This run uses the IHP SG13G2 PDK with a modified .lib file. The gates' delay, capacitance and power values were changed, so the results differ from those of the original IHP SG13G2. The other PDK files (.lef, .gds, wire RC) are unchanged.

$ cat config.mk
export PLATFORM = ihp-sg13g2
export DESIGN_NAME = cdb_arbiter
export DESIGN_NICKNAME = d
export VERILOG_FILES = /design/src/rtl/cdb_arbiter.sv
export SDC_FILE = /design/constraint.sdc
export NUM_CORES = 1
export LEC_CHECK = 0
export BUFFER_PORTS_ARGS = -buffer_cell sg13g2_buf_2
export CORE_MARGIN = 30
export CORE_UTILIZATION = 50
export DETAILED_ROUTE_END_ITERATION = 7
export LIB_FILES = /design/modified/sg13g2_stdcell_typ_1p20V_25C.lib
export PLACE_DENSITY = 0.73
export SYNTH_ARGS = -nofsm -noshare
export SYNTH_HDL_FRONTEND = slang
export SYNTH_SLANG_ARGS = --single-unit
$ cat constraint.sdc
create_clock -name clock -period 1.6 [get_ports clock]
set_input_delay 0.24 -clock clock [delete_from_list [all_inputs] [get_ports clock]]
set_output_delay 0.24 -clock clock [all_outputs]
set_load 0.005 [all_outputs]
$ cat src/rtl/cdb_arbiter.sv
// cdb_arbiter: per-source result queues granted round-robin onto the common data bus.
// Define CDB_DUAL_CHANNEL_EN to enable the second CDB channel.
module cdb_arbiter #(
  parameter int NUM_SRC = 4,
  parameter int DEPTH = 2,
  parameter int ROB_W = 6,
  parameter int DATA_W = 32,
  parameter logic [ROB_W-1:0] INVALID_ROB = ROB_W'(16)
) (
  input  logic                      clock,
  input  logic                      reset,
  input  logic                      flush,
  input  logic [NUM_SRC-1:0]        src_valid,
  input  logic [NUM_SRC*ROB_W-1:0]  src_rob,
  input  logic [NUM_SRC*DATA_W-1:0] src_data,
  output logic [NUM_SRC-1:0]        src_ready,
  output logic                      cdb0_valid,
  output logic [ROB_W-1:0]          cdb0_rob,
  output logic [DATA_W-1:0]         cdb0_data,
  output logic                      cdb1_valid,
  output logic [ROB_W-1:0]          cdb1_rob,
  output logic [DATA_W-1:0]         cdb1_data
);
  localparam int PW = NUM_SRC > 1 ? $clog2(NUM_SRC) : 1;
  localparam int AW = $clog2(DEPTH);
  localparam int CW = AW + 1;

  logic [ROB_W-1:0]  q_rob  [NUM_SRC][DEPTH];
  logic [DATA_W-1:0] q_data [NUM_SRC][DEPTH];
  logic [AW-1:0]     head   [NUM_SRC];
  logic [AW-1:0]     tail   [NUM_SRC];
  logic [CW-1:0]     count  [NUM_SRC];
  logic [PW-1:0]     rr_ptr, g0_idx, g1_idx, last_idx;
  logic              g0_hit, g1_hit;
  logic [NUM_SRC-1:0] push, pop;

  // Source index k steps after base, modulo NUM_SRC.
  function automatic logic [PW-1:0] src_at(input logic [PW-1:0] base, input int k);
    logic [PW:0] s;
    s = {1'b0, base} + (PW+1)'(k);
    return s >= (PW+1)'(NUM_SRC) ? PW'(s - (PW+1)'(NUM_SRC)) : PW'(s);
  endfunction

  always_comb begin
    g0_hit = 1'b0;
    g0_idx = '0;
    g1_hit = 1'b0;
    g1_idx = '0;
    for (int k = 0; k < NUM_SRC; k++) begin
      if (count[src_at(rr_ptr, k)] != '0) begin
        if (!g0_hit) begin
          g0_hit = 1'b1;
          g0_idx = src_at(rr_ptr, k);
        end
`ifdef CDB_DUAL_CHANNEL_EN
        else if (!g1_hit) begin
          g1_hit = 1'b1;
          g1_idx = src_at(rr_ptr, k);
        end
`endif
      end
    end
  end

  assign last_idx = g1_hit ? g1_idx : g0_idx;

  // A full queue stays not-ready even when it pops this cycle.
  always_comb begin
    src_ready = '0;
    push = '0;
    pop = '0;
    for (int i = 0; i < NUM_SRC; i++) begin
      src_ready[i] = count[i] < CW'(DEPTH);
      push[i] = src_valid[i] && src_ready[i] && !flush;
      pop[i] = (g0_hit && g0_idx == PW'(i)) || (g1_hit && g1_idx == PW'(i));
    end
  end

  always_ff @(posedge clock) begin
    for (int i = 0; i < NUM_SRC; i++) begin
      if (push[i]) begin
        q_rob[i][tail[i]] <= src_rob[i*ROB_W +: ROB_W];
        q_data[i][tail[i]] <= src_data[i*DATA_W +: DATA_W];
      end
    end
  end

  always_ff @(posedge clock or posedge reset) begin
    if (reset) begin
      for (int i = 0; i < NUM_SRC; i++) begin
        head[i] <= '0;
        tail[i] <= '0;
        count[i] <= '0;
      end
      rr_ptr <= '0;
      cdb0_valid <= 1'b0;
      cdb0_rob <= INVALID_ROB;
      cdb0_data <= '0;
`ifdef CDB_DUAL_CHANNEL_EN
      cdb1_valid <= 1'b0;
      cdb1_rob <= INVALID_ROB;
      cdb1_data <= '0;
`endif
    end else if (flush) begin
      for (int i = 0; i < NUM_SRC; i++) begin
        head[i] <= '0;
        tail[i] <= '0;
        count[i] <= '0;
      end
      rr_ptr <= '0;
      cdb0_valid <= 1'b0;
      cdb0_rob <= INVALID_ROB;
`ifdef CDB_DUAL_CHANNEL_EN
      cdb1_valid <= 1'b0;
      cdb1_rob <= INVALID_ROB;
`endif
    end else begin
      for (int i = 0; i < NUM_SRC; i++) begin
        if (push[i]) tail[i] <= tail[i] + AW'(1);
        if (pop[i]) head[i] <= head[i] + AW'(1);
        count[i] <= count[i] + CW'(push[i]) - CW'(pop[i]);
      end
      if (g0_hit) rr_ptr <= src_at(last_idx, 1);
      cdb0_valid <= g0_hit;
      cdb0_rob <= g0_hit ? q_rob[g0_idx][head[g0_idx]] : INVALID_ROB;
      if (g0_hit) cdb0_data <= q_data[g0_idx][head[g0_idx]];
`ifdef CDB_DUAL_CHANNEL_EN
      cdb1_valid <= g1_hit;
      cdb1_rob <= g1_hit ? q_rob[g1_idx][head[g1_idx]] : INVALID_ROB;
      if (g1_hit) cdb1_data <= q_data[g1_idx][head[g1_idx]];
`endif
    end
  end

`ifndef CDB_DUAL_CHANNEL_EN
  assign cdb1_valid = 1'b0;
  assign cdb1_rob = INVALID_ROB;
  assign cdb1_data = '0;
`endif
endmodule
$ cat ihp-sg13g2_excerpts/config.mk
# From ihp-sg13g2/config.mk (excerpt)
# The design's config.mk overrides what is set with ?=.
export DONT_USE_CELLS += \
sg13g2_lgcp_1 \
sg13g2_sighold \
sg13g2_slgcp_1 \
sg13g2_dfrbp_2
export IO_PLACER_V ?= Metal2
export IO_PLACER_H ?= Metal3
export MIN_ROUTING_LAYER    ?= Metal2
export MAX_ROUTING_LAYER    ?= Metal5
$ cat ihp-sg13g2_excerpts/tech.lef
# From ihp-sg13g2/lef/sg13g2_tech.lef (excerpt)
LAYER Metal2
  TYPE ROUTING ;
  DIRECTION VERTICAL ;
  PITCH 0.48 ;
  WIDTH 0.20 ;
END Metal2
LAYER Metal3
  TYPE ROUTING ;
  DIRECTION HORIZONTAL ;
  PITCH 0.42 ;
  WIDTH 0.20 ;
END Metal3
LAYER Metal4
  TYPE ROUTING ;
  DIRECTION VERTICAL ;
  PITCH 0.48 ;
  WIDTH 0.20 ;
END Metal4
LAYER Metal5
  TYPE ROUTING ;
  DIRECTION HORIZONTAL ;
  PITCH 0.42 ;
  WIDTH 0.20 ;
END Metal5
# From ihp-sg13g2/lef/sg13g2_stdcell.lef (excerpt)
SITE CoreSite
  CLASS CORE ;
  SIZE 0.48 BY 3.78 ;
END CoreSite
$ cat ihp-sg13g2_excerpts/setRC.tcl
# From ihp-sg13g2/setRC.tcl (excerpt)
# kohm/um and pF/um, for estimates until the routed wires are extracted.
set_layer_rc -layer Metal2 -resistance 2.53519E-03 -capacitance 1.69121E-04
set_layer_rc -layer Metal3 -resistance 1.54329E-03 -capacitance 1.82832E-04
set_layer_rc -layer Metal4 -resistance 6.31424E-04 -capacitance 1.66454E-04
set_layer_rc -layer Metal5 -resistance 6.84051E-04 -capacitance 8.57431E-05
set_wire_rc -signal -resistance 2.07259E-03 -capacitance 1.73072E-04
set_wire_rc -clock -resistance 2.48603E-03 -capacitance 1.44812E-04
$ cat ihp-sg13g2_excerpts/modified/cells.lib
/* modified .lib (not the original values) */
/* An excerpt, not the whole library; the values are the modified ones that the flow read. It holds,
   for a selection of cell families, the type with the most total area after synthesis of run 1.
   Some cells of the worst setup path after layout of run 1 are included. Some of that path's arcs
   have their delay table, with only the index points near the path's slews and loads. Where several
   tables fit an arc's edges, the slowest sets its delay; tables that set no delay on this path are
   left out. The other tables are samples, cut to their first index points. Other cells, attributes
   and tables are omitted. */
/* /design/modified/sg13g2_stdcell_typ_1p20V_25C.lib (modified) */
library (sg13g2_stdcell_typ_1p20V_25C) {
  delay_model : table_lookup;
  capacitive_load_unit (1,pf);
  leakage_power_unit : "1pW";
  time_unit : "1ns";
  voltage_unit : "1V";
  nom_voltage : 1.2;
  power_lut_template (POWER_7x7ds1) {
    variable_1 : input_transition_time;
    variable_2 : total_output_net_capacitance;
  }
  lu_table_template (TIMING_DELAY_7x7ds1) {
    variable_1 : input_net_transition;
    variable_2 : total_output_net_capacitance;
  }
  power_lut_template (passive_POWER_7x1ds1) {
    variable_1 : input_transition_time;
  }
  cell (sg13g2_a21oi_1) {
    area : 9.072;
    cell_leakage_power : 186.598;
    pin (Y) {
      direction : "output";
      function : "!((A1*A2)+B1)";
      max_capacitance : 0.3;
    }
    pin (A1) {
      direction : "input";
      capacitance : 0.00247141;
    }
    pin (A2) {
      direction : "input";
      capacitance : 0.00250058;
    }
    pin (B1) {
      direction : "input";
      capacitance : 0.0023602;
    }
  }
  cell (sg13g2_a22oi_1) {
    area : 10.8486;
    pin (Y) {
      direction : "output";
      function : "!((A1*A2)+(B1*B2))";
      max_capacitance : 0.3;
      timing () {
        related_pin : "B1";
        timing_sense : negative_unate;
        timing_type : combinational;
        when : "(A1 * !A2)";
        cell_rise (TIMING_DELAY_7x7ds1) {
          index_1 ("0.0186, 0.0966");
          index_2 ("0.001, 0.0234");
          values ( \
            "0.0387683, 0.128714", \
            "0.0595636, 0.153154" \
          );
        }
      }
    }
    pin (A1) {
      direction : "input";
      capacitance : 0.00254496;
    }
    pin (A2) {
      direction : "input";
      capacitance : 0.00253847;
    }
    pin (B1) {
      direction : "input";
      capacitance : 0.00249105;
    }
    pin (B2) {
      direction : "input";
      capacitance : 0.00247262;
    }
  }
  cell (sg13g2_and2_1) {
    area : 9.072;
    cell_leakage_power : 232.561;
    pin (X) {
      direction : "output";
      function : "(A*B)";
      max_capacitance : 0.3;
      timing () {
        related_pin : "B";
        timing_sense : positive_unate;
        timing_type : combinational;
        cell_fall (TIMING_DELAY_7x7ds1) {
          index_1 ("0.0186, 0.0966");
          index_2 ("0.001, 0.0234");
          values ( \
            "0.0626737, 0.120324", \
            "0.0993132, 0.158117" \
          );
        }
      }
    }
    pin (A) {
      direction : "input";
      capacitance : 0.00287309;
    }
    pin (B) {
      direction : "input";
      capacitance : 0.00286582;
    }
  }
  cell (sg13g2_buf_1) {
    area : 7.2576;
    cell_leakage_power : 227.253;
    pin (X) {
      direction : "output";
      function : "A";
      max_capacitance : 0.3;
      timing () {
        related_pin : "A";
        timing_sense : positive_unate;
        timing_type : combinational;
        cell_rise (TIMING_DELAY_7x7ds1) {
          index_1 ("0.0186, 0.0966");
          index_2 ("0.0234, 0.039, 0.0648");
          values ( \
            "0.0957114, 0.13188, 0.19158", \
            "0.123859, 0.160086, 0.219693" \
          );
        }
      }
      internal_power () {
        related_pin : "A";
        rise_power (POWER_7x7ds1) {
          index_1 ("0.0186, 0.0966");
          index_2 ("0.001, 0.0234");
          values ( \
            "0.0068573, 0.0073493", \
            "0.00653166, 0.00693493" \
          );
        }
      }
    }
    pin (A) {
      direction : "input";
      capacitance : 0.0026708;
    }
  }
  cell (sg13g2_dfrbpq_1) {
    area : 48.9888;
    cell_leakage_power : 1291.61;
    pin (Q) {
      direction : "output";
      function : "IQ";
      max_capacitance : 0.3;
      timing () {
        related_pin : "CLK";
        timing_sense : non_unate;
        timing_type : rising_edge;
        cell_fall (TIMING_DELAY_7x7ds1) {
          index_1 ("0.0186, 0.0966");
          index_2 ("0.001, 0.0234, 0.039");
          values ( \
            "0.172799, 0.234212, 0.272979", \
            "0.214921, 0.276475, 0.315395" \
          );
        }
      }
    }
    pin (CLK) {
      direction : "input";
      capacitance : 0.00310204;
      internal_power () {
        rise_power (passive_POWER_7x1ds1) {
          index_1 ("0.0186, 0.0966");
          values ( \
            "0.0138085, 0.0133256" \
          );
        }
      }
    }
    pin (D) {
      direction : "input";
      capacitance : 0.00158997;
    }
    pin (RESET_B) {
      direction : "input";
      capacitance : 0.00569706;
    }
    ff (IQ,IQN) {
      clear : "RESET_B'";
      clocked_on : "CLK";
      next_state : "D";
    }
  }
  cell (sg13g2_inv_1) {
    area : 5.4432;
    cell_leakage_power : 91.9847;
    pin (Y) {
      direction : "output";
      function : "!(A)";
      max_capacitance : 0.3;
      timing () {
        related_pin : "A";
        timing_sense : negative_unate;
        timing_type : combinational;
        cell_rise (TIMING_DELAY_7x7ds1) {
          index_1 ("0.0186, 0.0966, 0.174");
          index_2 ("0.001, 0.0234");
          values ( \
            "0.0170687, 0.0704644", \
            "0.0330617, 0.105725", \
            "0.0410512, 0.133655" \
          );
        }
      }
    }
    pin (A) {
      direction : "input";
      capacitance : 0.00338359;
    }
  }
  cell (sg13g2_mux2_1) {
    area : 18.144;
    cell_leakage_power : 428.63;
    pin (X) {
      direction : "output";
      function : "(!S*A0)+(S*A1)";
      max_capacitance : 0.3;
      internal_power () {
        related_pin : "S";
        rise_power (POWER_7x7ds1) {
          index_1 ("0.0186, 0.0966, 0.174");
          index_2 ("0.001, 0.0234");
          values ( \
            "0.00744295, 0.00775504", \
            "0.00736805, 0.00766432", \
            "0.00734247, 0.00758068" \
          );
        }
      }
    }
    pin (A0) {
      direction : "input";
      capacitance : 0.00241908;
    }
    pin (A1) {
      direction : "input";
      capacitance : 0.00250961;
    }
    pin (S) {
      direction : "input";
      capacitance : 0.00439377;
    }
  }
  cell (sg13g2_mux4_1) {
    area : 38.1024;
    pin (X) {
      direction : "output";
      function : "(A0*(!S0*!S1))+(A1*(S0*!S1))+(A2*(!S0*S1))+(A3*(S0*S1))";
      max_capacitance : 0.3;
      timing () {
        related_pin : "S0";
        timing_sense : negative_unate;
        timing_type : combinational;
        when : "(A2 * !A3 * S1)";
        cell_fall (TIMING_DELAY_7x7ds1) {
          index_1 ("0.0966, 0.174, 0.3294");
          index_2 ("0.001, 0.0234");
          values ( \
            "0.187542, 0.252185", \
            "0.207748, 0.27232", \
            "0.237478, 0.301898" \
          );
        }
      }
    }
    pin (A0) {
      direction : "input";
      capacitance : 0.00242069;
    }
    pin (A1) {
      direction : "input";
      capacitance : 0.00240097;
    }
    pin (A2) {
      direction : "input";
      capacitance : 0.00241951;
    }
    pin (A3) {
      direction : "input";
      capacitance : 0.00247324;
    }
    pin (S0) {
      direction : "input";
      capacitance : 0.00717644;
    }
    pin (S1) {
      direction : "input";
      capacitance : 0.0043657;
    }
  }
  cell (sg13g2_nand3_1) {
    area : 9.072;
    cell_leakage_power : 215.346;
    pin (Y) {
      direction : "output";
      function : "!(A*B*C)";
      max_capacitance : 0.3;
      timing () {
        related_pin : "A";
        timing_sense : negative_unate;
        timing_type : combinational;
        cell_rise (TIMING_DELAY_7x7ds1) {
          index_1 ("0.0186, 0.0966");
          index_2 ("0.001, 0.0234");
          values ( \
            "0.0163959, 0.0572078", \
            "0.0315483, 0.0847155" \
          );
        }
      }
    }
    pin (A) {
      direction : "input";
      capacitance : 0.00293737;
    }
    pin (B) {
      direction : "input";
      capacitance : 0.00306968;
    }
    pin (C) {
      direction : "input";
      capacitance : 0.00303875;
    }
  }
  cell (sg13g2_nor2_1) {
    area : 7.2576;
    cell_leakage_power : 173.31;
    pin (Y) {
      direction : "output";
      function : "!(A+B)";
      max_capacitance : 0.3;
      timing () {
        related_pin : "A";
        timing_sense : negative_unate;
        timing_type : combinational;
        cell_rise (TIMING_DELAY_7x7ds1) {
          index_1 ("0.0186, 0.0966");
          index_2 ("0.001, 0.0234");
          values ( \
            "0.0423674, 0.174646", \
            "0.0662667, 0.20608" \
          );
        }
      }
    }
    pin (A) {
      direction : "input";
      capacitance : 0.00279743;
    }
    pin (B) {
      direction : "input";
      capacitance : 0.00268554;
    }
  }
  cell (sg13g2_o21ai_1) {
    area : 9.072;
    cell_leakage_power : 321.666;
    pin (Y) {
      direction : "output";
      function : "!((A1+A2)*B1)";
      max_capacitance : 0.3;
      timing () {
        related_pin : "A1";
        timing_sense : negative_unate;
        timing_type : combinational;
        cell_rise (TIMING_DELAY_7x7ds1) {
          index_1 ("0.0186, 0.0966");
          index_2 ("0.001, 0.0234");
          values ( \
            "0.0594889, 0.199028", \
            "0.08486, 0.227868" \
          );
        }
      }
    }
    pin (A1) {
      direction : "input";
      capacitance : 0.0028321;
    }
    pin (A2) {
      direction : "input";
      capacitance : 0.0028061;
    }
    pin (B1) {
      direction : "input";
      capacitance : 0.00269609;
    }
  }
  cell (sg13g2_or2_1) {
    area : 9.072;
    cell_leakage_power : 178.087;
    pin (X) {
      direction : "output";
      function : "(A+B)";
      max_capacitance : 0.3;
      timing () {
        related_pin : "B";
        timing_sense : positive_unate;
        timing_type : combinational;
        cell_fall (TIMING_DELAY_7x7ds1) {
          index_1 ("0.0186, 0.0966");
          index_2 ("0.001, 0.0234");
          values ( \
            "0.0971984, 0.170398", \
            "0.133314, 0.207492" \
          );
        }
      }
    }
    pin (A) {
      direction : "input";
      capacitance : 0.00246875;
    }
    pin (B) {
      direction : "input";
      capacitance : 0.00229712;
    }
  }
  cell (sg13g2_tiehi) {
    area : 7.2576;
    cell_leakage_power : 96.3897;
    pin (L_HI) {
      direction : "output";
      function : "1";
    }
  }
  cell (sg13g2_xnor2_1) {
    area : 14.5152;
    cell_leakage_power : 537.557;
    pin (Y) {
      direction : "output";
      function : "!(A^B)";
      max_capacitance : 0.3;
      timing () {
        related_pin : "A";
        timing_sense : non_unate;
        timing_type : combinational;
        cell_rise (TIMING_DELAY_7x7ds1) {
          index_1 ("0.0186, 0.0966");
          index_2 ("0.001, 0.0234, 0.039");
          values ( \
            "0.0538521, 0.184551, 0.273584", \
            "0.0811184, 0.216397, 0.30579" \
          );
        }
      }
    }
    pin (A) {
      direction : "input";
      capacitance : 0.00579044;
    }
    pin (B) {
      direction : "input";
      capacitance : 0.00524096;
    }
  }
}
The following results are with the modified .lib, not the original.
Use of the excerpt's cells after synthesis of run 1
instances and area
  library cell      count  area (sq um)
  dfrbpq_1          361    17685.0
  mux2_1            374    6785.9
  mux4_1            77     2933.9
  buf_1             81     587.9
  xnor2_1           10     145.2
  nor2_1            15     108.9
  nand3_1           8      72.6
  inv_1             12     65.3
  a21oi_1           6      54.4
  and2_1            5      45.4
  o21ai_1           5      45.4
  or2_1             4      36.3
  a22oi_1           2      21.7
  tiehi             1      7.3
  other types (14)  56     675.0
  total             1017   29269.8

Slew, load and delay along the final worst setup path of run 1
Extracted parasitics: loads include the wires, and delays are computed at the effective capacitance, not at the whole load.

start of the path
  path kind = reg-to-reg
  clock arrival at the launching flip-flop = 0.2721 ns

arcs
  library cell  arc     edges       wire delay to the input (ns)  input transition (ns)  fanout  load (pF)  cell delay (ns)
  dfrbpq_1      CLK->Q  rise->fall  0.0000                        0.0214                 5       0.0201     0.2266
  or2_1         B->X    fall->fall  0.0002                        0.0778                 3       0.0160     0.1741
  a21o_1        A2->X   fall->fall  0.0001                        0.0748                 1       0.0042     0.0900
  a22oi_1       B1->Y   fall->rise  0.0000                        0.0210                 3       0.0204     0.1172
  buf_4         A->X    rise->rise  0.0003                        0.1366                 7       0.0721     0.1535
  buf_1         A->X    rise->rise  0.0002                        0.0744                 7       0.0599     0.1994
  mux4_1        S0->X   rise->fall  0.0015                        0.2058                 1       0.0053     0.2263
  mux2_1        A1->X   fall->fall  0.0000                        0.0375                 1       0.0031     0.0894
  and2_1        B->X    fall->fall  0.0000                        0.0284                 1       0.0024     0.0708

end of the path
  data arrival time = 1.6220 ns
  data required time = 1.7415 ns
  path slack = 0.1196 ns

The following results are with the modified .lib, not the original.
==> results of run 1 <==
==> through the flow <==
step / setup slack [ps] / cell area, µm²
final: 120 / 36200
after global routing: 34.4 / 36200
after CTS: 64.1 / 36200
after detailed placement: 74.0 / 33800
after global placement: 117 / 33800
after floorplan: 181 / 31700
==> cell usage in the layout, fill, tap and decap left out <==
cell,n
buf_1,53
nor4_2,1
inv_1,13
nand2_1,7
nor2b_1,6
tielo,38
and2_1,5
xor2_1,6
a21oi_1,6
nor2_1,15
buf_2,249
mux4_1,77
dfrbpq_1,361
and3_2,1
tiehi,305
xnor2_1,10
mux2_1,374
or2_1,4
nand2b_1,1
o21ai_1,5
buf_16,49
nand3_1,8
a21o_1,2
buf_8,17
nor3_1,8
a22oi_1,2
or3_1,1
buf_4,9
==> repair_timing <==
| action | 4_1_cts | 5_1_grt |
|---|---|---|
| resized for setup | 0 | 2 |
| setup endpoints to repair | 0 | 21 |
| setup buffers | 0 | 2 |
| hold buffers | 0 | 0 |
==> power by group <==
group          total, mW  internal (mW)  switching [mW]
clock network       8.66           5.82            2.83
registers           23.7           22.3            1.48
logic               11.4           7.30            4.10
==> kinds of logic (layout without fill, tap and decap cells) <==
logic type / count (synthesis) / in the layout / synth area share
AO/OA/AOI/OAI: 15 / 15 / 0.00502
buffers and inverters: 115 / 390 / 0.0333
multiplexers: 451 / 451 / 0.332
XOR/XNOR: 16 / 16 / 0.00793
AND/OR/NAND/NOR: 57 / 57 / 0.0170
flip-flops: 361 / 361 / 0.604
other: 2 / 343 / 0.000496
==> sequential cells by signal (all words and copies together), names as in the netlist <==
signal and flops:
rr_ptr 2, q_data 256, tail 4, q_rob 48, cdb0_valid 1, count 8
head 4, cdb0_data 32, cdb0_rob 6
==> how the worst max path moves through the flow <==
stage	startpoint	to	slack, ps	cells past startpoint
final	count[6]	cdb0_rob[3]	120	8
after global routing	count[2]	cdb0_rob[5]	30	8
after CTS	count[2]	cdb0_data[24]	60	8
after detailed placement	count[2]	cdb0_data[21]	70	8
after global placement	count[2]	cdb0_data[21]	120	8
after floorplan	reset	cdb0_data[0]	180	1
==> synthesized netlist by cell type, drive strengths merged, types with 2 or more instances <==
master	n	share of area
xnor2	10	0.0050
o21ai	5	0.0015
mux4	77	0.10
nor2b	6	0.0019
nor2	15	0.0037
inv	12	0.0022
nor3	8	0.0025
and2	5	0.0015
a21oi	6	0.0019
mux2	374	0.23
xor2	6	0.0030
nand2	7	0.0017
or2	4	0.0012
buf	103	0.031
a21o	2	0.00087
a22oi	2	0.00074
nand3	8	0.0025
dfrbpq	361	0.60
==> per-layer routing <==
metal,vias up,global-route usage,part of all wire
Metal3,52,0.144,0.47
Metal1,4948,-,-
Metal5,-,0,0
Metal4,0,0.000427,0.0078
Metal2,4162,0.195,0.53
==> area by class of cell <==
| cell class | count | area [µm²] | area share |
|---|---|---|---|
| Sequential cell | 361 | 17700 | 0.488 |
| Multi-Input combinational cell | 539 | 10600 | 0.292 |
| Timing Repair Buffer | 319 | 2960 | 0.0818 |
| Tie cell | 343 | 2490 | 0.0687 |
| Clock buffer | 58 | 2430 | 0.0672 |
| Inverter | 12 | 65.3 | 0.00180 |
| Clock inverter | 1 | 5.44 | 0.000150 |
==> results.sh, run 1 <==
export IMPL_insertedDiodeCount=0
export IMPL_clock_sinks=361
export IMPL_die_area_um2=91200
export IMPL_powerDensity_nw_per_um2=1210
export IMPL_drv_fanout=0
export IMPL_ant_nets=0
export IMPL_yosys_warnings=1
export IMPL_tap_cells=0
export IMPL_antenna_found_initial=0
export IMPL_r2r_end="cdb0_rob[3]"
export IMPL_holdWs_ps=104
export IMPL_io_buffers=201
export IMPL_syn_avg_cell_area_um2=28.8
export IMPL_die_y_um=302
export IMPL_clock_tree_buffer_depth=3
export IMPL_wl_metal4_um=461
export IMPL_vias=9162
export IMPL_std_cell_rows=63
export IMPL_slew_headroom=0.890
export IMPL_worst_pin_slew_ps=275
export IMPL_timing_rr_start="count[6]"
export IMPL_setup_tns_ps=0
export IMPL_ys_ff_latch=361
export IMPL_fp_dieW_um=302
export IMPL_syn2layout_area_growth_pct=23.8
export IMPL_drc_errors=0
export IMPL_required_ps=1740
export IMPL_regToRegSetupSlack_ps=120
export IMPL_netlist_cell_type_count=28
export IMPL_min_period_ps=1480
export IMPL_core_um2=57500
export IMPL_critical_path_class="flip-flop to flip-flop"
export IMPL_cp_max_fo=7
export IMPL_layout_cells_non_filler=1633
export IMPL_synth_area_um2=29300
export IMPL_wl_mm=59.2
export IMPL_nets=1790
export IMPL_whs_endpoint="count[1]"
export IMPL_clock_latency_ps=270
export IMPL_slowest_delay_ps=230
export IMPL_gr_total_overflow=0
export IMPL_cpLargestDelayFamily="buffers and inverters"
export IMPL_wl_per_cell_um=36.2
export IMPL_grt_max_degree=9
export IMPL_ioPinCount=241
export IMPL_clkTransAtPathRegs_ps=20
export IMPL_first_pass_iters=4
export IMPL_power_total_mw=43.8
export IMPL_gp_congestion=0.536
export IMPL_cts_buffers=55
export IMPL_hpwl_mm=47.0
export IMPL_worstHoldPathType="input port to flip-flop"
export IMPL_cts_root_buf="buf_8"
export IMPL_cp_start_kind="flip-flop"
export IMPL_p_leak_nw=2900
export IMPL_ys_seq_area_frac=0.604
export IMPL_cts_max_level=3
export IMPL_status="finished clean"
export IMPL_wl_metal3_mm=27.5
export IMPL_cp_end_kind="flip-flop"
export IMPL_whs_path_depth=2
export IMPL_final_core_util=0.630
export IMPL_final_layout_size_suffix_gt1_frac=0.200
export IMPL_crit_chain="or2_1, a21o_1, a22oi_1, buf_4, buf_1, mux4_1, mux2_1, and2_1"
export IMPL_cap_viol_max_count=0
export IMPL_period_share=0.925
export IMPL_grt_pass1_wl_mm=84.5
export IMPL_wl_metal2_mm=31.2
export IMPL_grt_pass1_vias=10500
export IMPL_fillCellCount=2614
export IMPL_slew_viol_final=0
export IMPL_worst_ep_arrival_time_ps=1620
export IMPL_hp_start="flush"
export IMPL_start_util=0.509
export IMPL_dpl_cell_count=1572
export IMPL_fmax_mhz=675
export IMPL_r2r_cells=8
export IMPL_cts_tree="done"
export IMPL_rsz0062_at_grt="false"
export IMPL_syn_instance_count=1017
export IMPL_synthFlopType="dfrbpq_1"
export IMPL_drtIter0Drc=308
export IMPL_finalHoldViolations=0
export IMPL_crit_slowest_cell="dfrbpq_1"
export IMPL_setup_viol=0
export IMPL_ir_worst_vdd_mv=12.3
export IMPL_vias_per_cell=5.61
export IMPL_grt_use_total=0.0836
export IMPL_skew_ps=7.65
export IMPL_critPathBufInv=2
Power figures use the tool's default switching activity.
==> inputs of run 2 (changes only) <==
ABC_AREA = 1   (was not set)
PLACE_DENSITY = 0.72   (was 0.73)
The following results are with the modified .lib, not the original.
==> run 2 against run 1 <==
Compared with the run above: sequential power down 3%; worst hold slack worse by 2.4 ps; clock skew increased by 5.0 ps.
==> results.sh, run 2 <==
export IMPL_ys_ff_latch=361
export IMPL_detailedPlace_worstSlack_ps=-50.7
export IMPL_slew_headroom=0.901
export IMPL_critical_path_class="flip-flop to flip-flop"
export IMPL_synth_most_common_cell="nand2_1"
export IMPL_fin_ws_ps=81.7
export IMPL_grt_pass1_wl_mm=119
export IMPL_worst_ep_arrival_time_ps=1670
export IMPL_fmax_mhz=659
export IMPL_grt_max_degree=9
export IMPL_regArea_um2=17700
export IMPL_whs_path_depth=2
export IMPL_worst_pin_slew_ps=248
export IMPL_vias=16400
export IMPL_worstHoldPathType="input port to flip-flop"
export IMPL_die_y_um=316
export IMPL_grt_pass1_vias=16400
export IMPL_die_area_um2=99900
export IMPL_cts_max_level=3
export IMPL_cp_max_fo=8
export IMPL_setup_viol=0
export IMPL_gp_congestion=0.546
export IMPL_ant_nets=0
export IMPL_ys_seq_area_frac=0.539
export IMPL_ir_worst_vdd_mv=45.8
export IMPL_final_layout_size_suffix_gt1_frac=0.130
export IMPL_r2r_cells=20
export IMPL_cp_end_kind="flip-flop"
export IMPL_skew_ps=12.7
export IMPL_final_cell_mix="nand2_1 (649), dfrbpq_1 (360), o21ai_1 (318), tiehi (305), buf_2 (254)"
export IMPL_layout_cells_non_filler=2914
export IMPL_antenna_found_initial=0
export IMPL_cap_viol_max_count=0
export IMPL_cts_root_buf="buf_8"
export IMPL_gr_total_overflow=0
export IMPL_placed_area_um2=38000
export IMPL_wl_metal2_mm=36.9
export IMPL_final_common_cell="nand2_1"
export IMPL_synthFlopType="dfrbpq_1"
export IMPL_wl_metal3_mm=42.5
export IMPL_drc_errors=0
export IMPL_start_util=0.506
export IMPL_syn2layout_area_growth_pct=23.5
export IMPL_io_buffers=201
export IMPL_clock_tree_buffer_depth=3
export IMPL_wl_mm=82.1
export IMPL_insertedDiodeCount=0
export IMPL_slew_viol_final=0
export IMPL_syn_instance_count=2206
export IMPL_wl_metal4_mm=2.62
export IMPL_grt_use_total=0.105
export IMPL_cts_tree="done"
export IMPL_gr_usage_metal3=0.197
export IMPL_drv_fanout=0
export IMPL_finalHoldViolations=0
export IMPL_cts_buffers=55
export IMPL_drtIter0Drc=1017
export IMPL_largest_reg_flops=256
export IMPL_clock_latency_ps=280
export IMPL_period_share=0.949
export IMPL_netlist_cell_type_count=26
export IMPL_fillCellCount=3367
export IMPL_p_leak_nw=3260
export IMPL_yosys_warnings=1
export IMPL_use_metal4=0.000559
export IMPL_grt_busiest_layer="Metal2"
export IMPL_wl_per_cell_um=28.2
export IMPL_required_ps=1750
export IMPL_yosysTopAreaCell="dfrbpq_1"
export IMPL_ioPinCount=241
export IMPL_nets=3071
export IMPL_vias_per_cell=5.63
export IMPL_syn_avg_cell_area_um2=14.9
export IMPL_tap_cells=0
export IMPL_synthTopCellsByCount="nand2_1 (649), dfrbpq_1 (361), o21ai_1 (318), nand3_1 (198), inv_1 (187)"
export IMPL_fp_dieW_um=316
export IMPL_powerDensity_nw_per_um2=1250
export IMPL_multiInputGateArea_um2=12000
export IMPL_cp_start_kind="flip-flop"
export IMPL_hpwl_mm=69.2
export IMPL_synth_area_leaders="dfrbpq_1 (54%), nand2_1 (14%), o21ai_1 (8.8%)"
export IMPL_synth_top_area_frac=0.539
export IMPL_status="finished clean"
export IMPL_min_period_ps=1520
export IMPL_first_pass_iters=5
export IMPL_std_cell_rows=67
export IMPL_clock_sinks=361
export IMPL_clkTransAtPathRegs_ps=20
export IMPL_dpl_cell_count=2849
export IMPL_synth_area_um2=32800
export IMPL_stdcell_area_um2=40500
export IMPL_grt_metal2_usage=0.225
export IMPL_rsz0062_at_grt="true"
export IMPL_core_um2=64800
[run 2: changes by cell type after synthesis, sizes merged, moves of 6 or more]
cell    delta
a21oi     +11
mux4      -77
o21ai    +313
nand2    +650
inv      +183
nor3       -8
mux2     -374
nor2      +65
xor2       -6
nand4    +146
nand2b     +8
nand3    +190
xnor2      -7
buf      +110
[run 2: layout make-up]
cell class,count,area share
inverters,195,0.0269
flip-flops and latches,361,0.437
multi-input cells,1435,0.297
tie cells,343,0.0615
clock inverters,1,0.000134
repair buffers,521,0.118
clock buffers,58,0.0601
[run 2: logic make-up (layout without fill, tap and decap cells)]
group / count (synthesis) / after routing / synth area share
simple gates: 1096 / 1096 / 0.272
buf+inv: 408 / 775 / 0.0941
flops: 361 / 361 / 0.539
compound gates: 336 / 336 / 0.0932
xor+xnor: 3 / 3 / 0.00133
other cells: 2 / 343 / 0.000443
[run 2: repair_timing]
item / CTS / global route
hold buffers: 0 / 0
setup buffers: 0 / 6
setup endpoints to repair: 14 / 35
resized for setup: 1 / 9
pin swaps: 0 / 5
[run 2: path summary, 6_finish.rpt]
check	from	end	slack, ps
max	count[0]	cdb0_data[4]	80
min	flush	count[2]	100
max reg2reg	count[0]	cdb0_data[4]	80
min reg2reg	cdb0_data[17]	cdb0_data[17]	280
max in group asynchronous	reset	cdb0_data[16]	850
min in group asynchronous	reset	cdb0_rob[0]	390
[run 2: per-layer routing]
| layer | vias up | share of wire |
|---|---|---|
| Metal1 | 8550 | - |
| Metal2 | 7358 | 0.45 |
| Metal3 | 492 | 0.52 |
| Metal4 | 14 | 0.032 |
| Metal5 | - | 0.0010 |
[run 2: where the power goes]
part           internal, mW  switching [mW]
Sequential             21.4            1.72
Clock                  5.82            2.90
Combinational          7.90            10.7
Total                  35.1            15.3
[run 2: worst max-delay path: stages, from the launching register on]
cell and delay (ps):
dfrbpq_1 230, nor2_2 120, nand2_1 80, nand2_1 40
nand2_2 40, nand2_1 30, nand2_1 50, nand3_1 60
inv_1 40, nand2_2 40, buf_8 80, buf_8 60
buf_4 90, buf_1 70, buf_2 80, nand4_1 140
nand2_1 50, nor2_1 30, nand2_1 20, nand3_1 40
nand2_1 20
[run 2: stage by stage]
| stage | power (mW) | utilization | hold slack (ps) | setup TNS (ps) |
|---|---|---|---|---|
| after floorplan | 34.6 | - | 271 | 0 |
| after global placement | 40.4 | 0.586 | 273 | 0 |
| after detailed placement | 41.2 | 0.586 | 278 | -190 |
| after CTS | 49.9 | 0.624 | 80.8 | 0 |
| after global routing | 52.8 | 0.625 | 82.3 | -19.5 |
| final | 50.4 | 0.625 | 101 | 0 |
==> inputs of run 3 (changes only) <==
ABC_AREA = not set   (was 1)
PLACE_DENSITY = 0.73   (was 0.72)
clock period = 1.4 ns   (was 1.6 ns; I/O delays follow)
The following results are with the modified .lib, not the original.
==> run 3 against run 2 <==
Compared with the run above: the flow now finishes with violations (setup timing); flip-flop and latch count stayed put; final area is 9.0% lower; combinational power fell by 23%; wire length down 26%; worst setup slack worse by 93 ps.
==> results.sh, run 3 (synthesis gave the netlist of run 1 again) <==
export IMPL_required_ps=1540
export IMPL_wl_mm=60.4
export IMPL_ir_worst_vdd_mv=15.3
export IMPL_hpwl_mm=48.0
export IMPL_critical_path_class="flip-flop to flip-flop"
export IMPL_layout_cells_non_filler=1653
export IMPL_cts_hold_buffers_added=0
export IMPL_worst_pin_slew_ps=294
export IMPL_multiInputGateArea_um2=10600
export IMPL_fillCellCount=2616
export IMPL_crit_cells=8
export IMPL_regArea_um2=17700
export IMPL_drv_fanout=0
export IMPL_period_share=1.01
export IMPL_min_period_ps=1410
export IMPL_placed_area_um2=34200
export IMPL_vias=9226
export IMPL_nets=1810
export IMPL_cts_root_buf="buf_8"
export IMPL_r2r_cells=8
export IMPL_gr_total_overflow=0
export IMPL_cp_end_kind="flip-flop"
export IMPL_critPathLaunch="count[6]"
export IMPL_cts_tree="done"
export IMPL_cpLargestDelayFamily="multiplexers"
export IMPL_skew_ps=10.4
export IMPL_largest_reg_flops=256
export IMPL_slowest_delay_ps=250
export IMPL_grt_pass1_wl_mm=86.5
export IMPL_p_leak_nw=2860
export IMPL_first_pass_iters=4
export IMPL_ant_nets=0
export IMPL_worstHoldPathType="input port to flip-flop"
export IMPL_fmax_mhz=709
export IMPL_start_util=0.509
export IMPL_cp_max_fo=5
export IMPL_slew_viol_final=0
export IMPL_ioPinCount=241
export IMPL_drtIter0Drc=323
export IMPL_timing_rr_start="count[6]"
export IMPL_vias_per_cell=5.58
export IMPL_drc_errors=0
export IMPL_final_layout_size_suffix_gt1_frac=0.212
export IMPL_cts_buffers=55
export IMPL_grt_use_total=0.0855
export IMPL_std_cell_rows=63
export IMPL_setup_viol=9
export IMPL_cts_max_level=3
export IMPL_cp_start_kind="flip-flop"
export IMPL_finalHoldViolations=0
export IMPL_worst_ep_arrival_time_ps=1560
export IMPL_r2r_end="cdb0_data[4]"
export IMPL_clock_tree_buffer_depth=3
export IMPL_core_um2=57500
export IMPL_die_area_um2=91200
export IMPL_grt_pass1_vias=10500
export IMPL_antenna_found_initial=0
export IMPL_slew_headroom=0.883
export IMPL_crit_chain="o21ai_1, a21o_1, and3_2, mux4_1, buf_8, buf_8, mux2_1, mux2_1"
export IMPL_clock_sinks=361
export IMPL_cap_viol_max_count=0
export IMPL_syn2layout_area_growth_pct=25.8
export IMPL_critPathBufInv=2
export IMPL_powerDensity_nw_per_um2=1400
export IMPL_final_core_util=0.641
export IMPL_violations="setup timing"
export IMPL_final_cell_mix="mux2_1 (374), dfrbpq_1 (360), tiehi (305), buf_2 (241), mux4_1 (77)"
export IMPL_wl_per_cell_um=36.5
export IMPL_grt_max_degree=9
export IMPL_power_total_mw=51.4
export IMPL_fp_dieW_um=302
export IMPL_die_y_um=302
export IMPL_fin_ws_ps=-11.1
export IMPL_endpoint="cdb0_data[4]"
export IMPL_detailedPlace_worstSlack_ps=-28.3
export IMPL_final_common_cell="mux2_1"
export IMPL_regToRegSetupSlack_ps=-10
export IMPL_rsz0062_at_grt="true"
export IMPL_io_buffers=201
export IMPL_gp_congestion=0.533
export IMPL_status="complete, but fails checks"
export IMPL_tap_cells=0
export IMPL_clock_latency_ps=280
export IMPL_crit_slowest_cell="mux4_1"
export IMPL_dpl_cell_count=1586
export IMPL_insertedDiodeCount=0
export IMPL_stdcell_area_um2=36800
export IMPL_clkTransAtPathRegs_ps=20
## run 3: cell count changes in the layout (fill, tap and decap cells not counted), sizes merged, moves of 11 or more
cell | previous run | this run
a21oi | 17 | 6
buf | 579 | 397
inv | 196 | 13
mux2 | 0 | 374
mux4 | 0 | 77
nand2 | 657 | 7
nand3 | 198 | 8
nand4 | 146 | 0
nor2 | 80 | 15
o21ai | 318 | 5
## run 3: how the worst min path moves through the flow
stage                        from             to  slack, ps  depth (start not counted)
floorplan                count[0]       count[1]        290                          2
global placement    q_data[1][59]  q_data[1][59]        310                          1
detailed placement   q_data[1][4]   q_data[1][4]        310                          1
CTS                         flush       count[7]         60                          2
global route                flush       count[7]         60                          2
finish                      flush       count[7]         80                          2
## run 3: area by class of cell
class,count,area share
inverters,12,0.00177
multi-input cells,539,0.288
repair buffers,339,0.0965
clock buffers,58,0.0661
tie cells,343,0.0676
flip-flops and latches,361,0.480
clock inverters,1,0.000148
## run 3: what timing repair did
action	4_1_cts	5_1_grt
endpoints found under the setup margin	25	43
gates resized for setup	7	13
pin swaps	1	4
setup buffers	4	4
## run 3: power by group
group          total [mW]  switching [mW]  internal (mW)
clock                9.91            3.26           6.65
combinational        14.4            4.96           9.44
sequential           27.1            1.64           25.5
## run 3: layer usage
layer,up-vias,global-route usage,wire length (µm)
Metal1,4988,-,-
Metal2,4175,0.202,32100
Metal3,63,0.145,27900
Metal4,0,0,362
Metal5,-,0,0
## run 3: stage by stage
stage | hold slack (ps) | setup TNS (ps)
4_1_cts | 56.9 | -182
6_report | 84.9 | -51.3
5_1_grt | 56.7 | -2530
3_3_place_gp | 308 | 0
2_1_floorplan | 295 | 0
3_5_place_dp | 309 | -258
## run 3: worst reg2reg max path: stages (launching register included)
cell and delay, ps:
dfrbpq_1 200, o21ai_1 140, a21o_1 110, and3_2 200
mux4_1 250, buf_8 100, buf_8 70, mux2_1 110
mux2_1 90
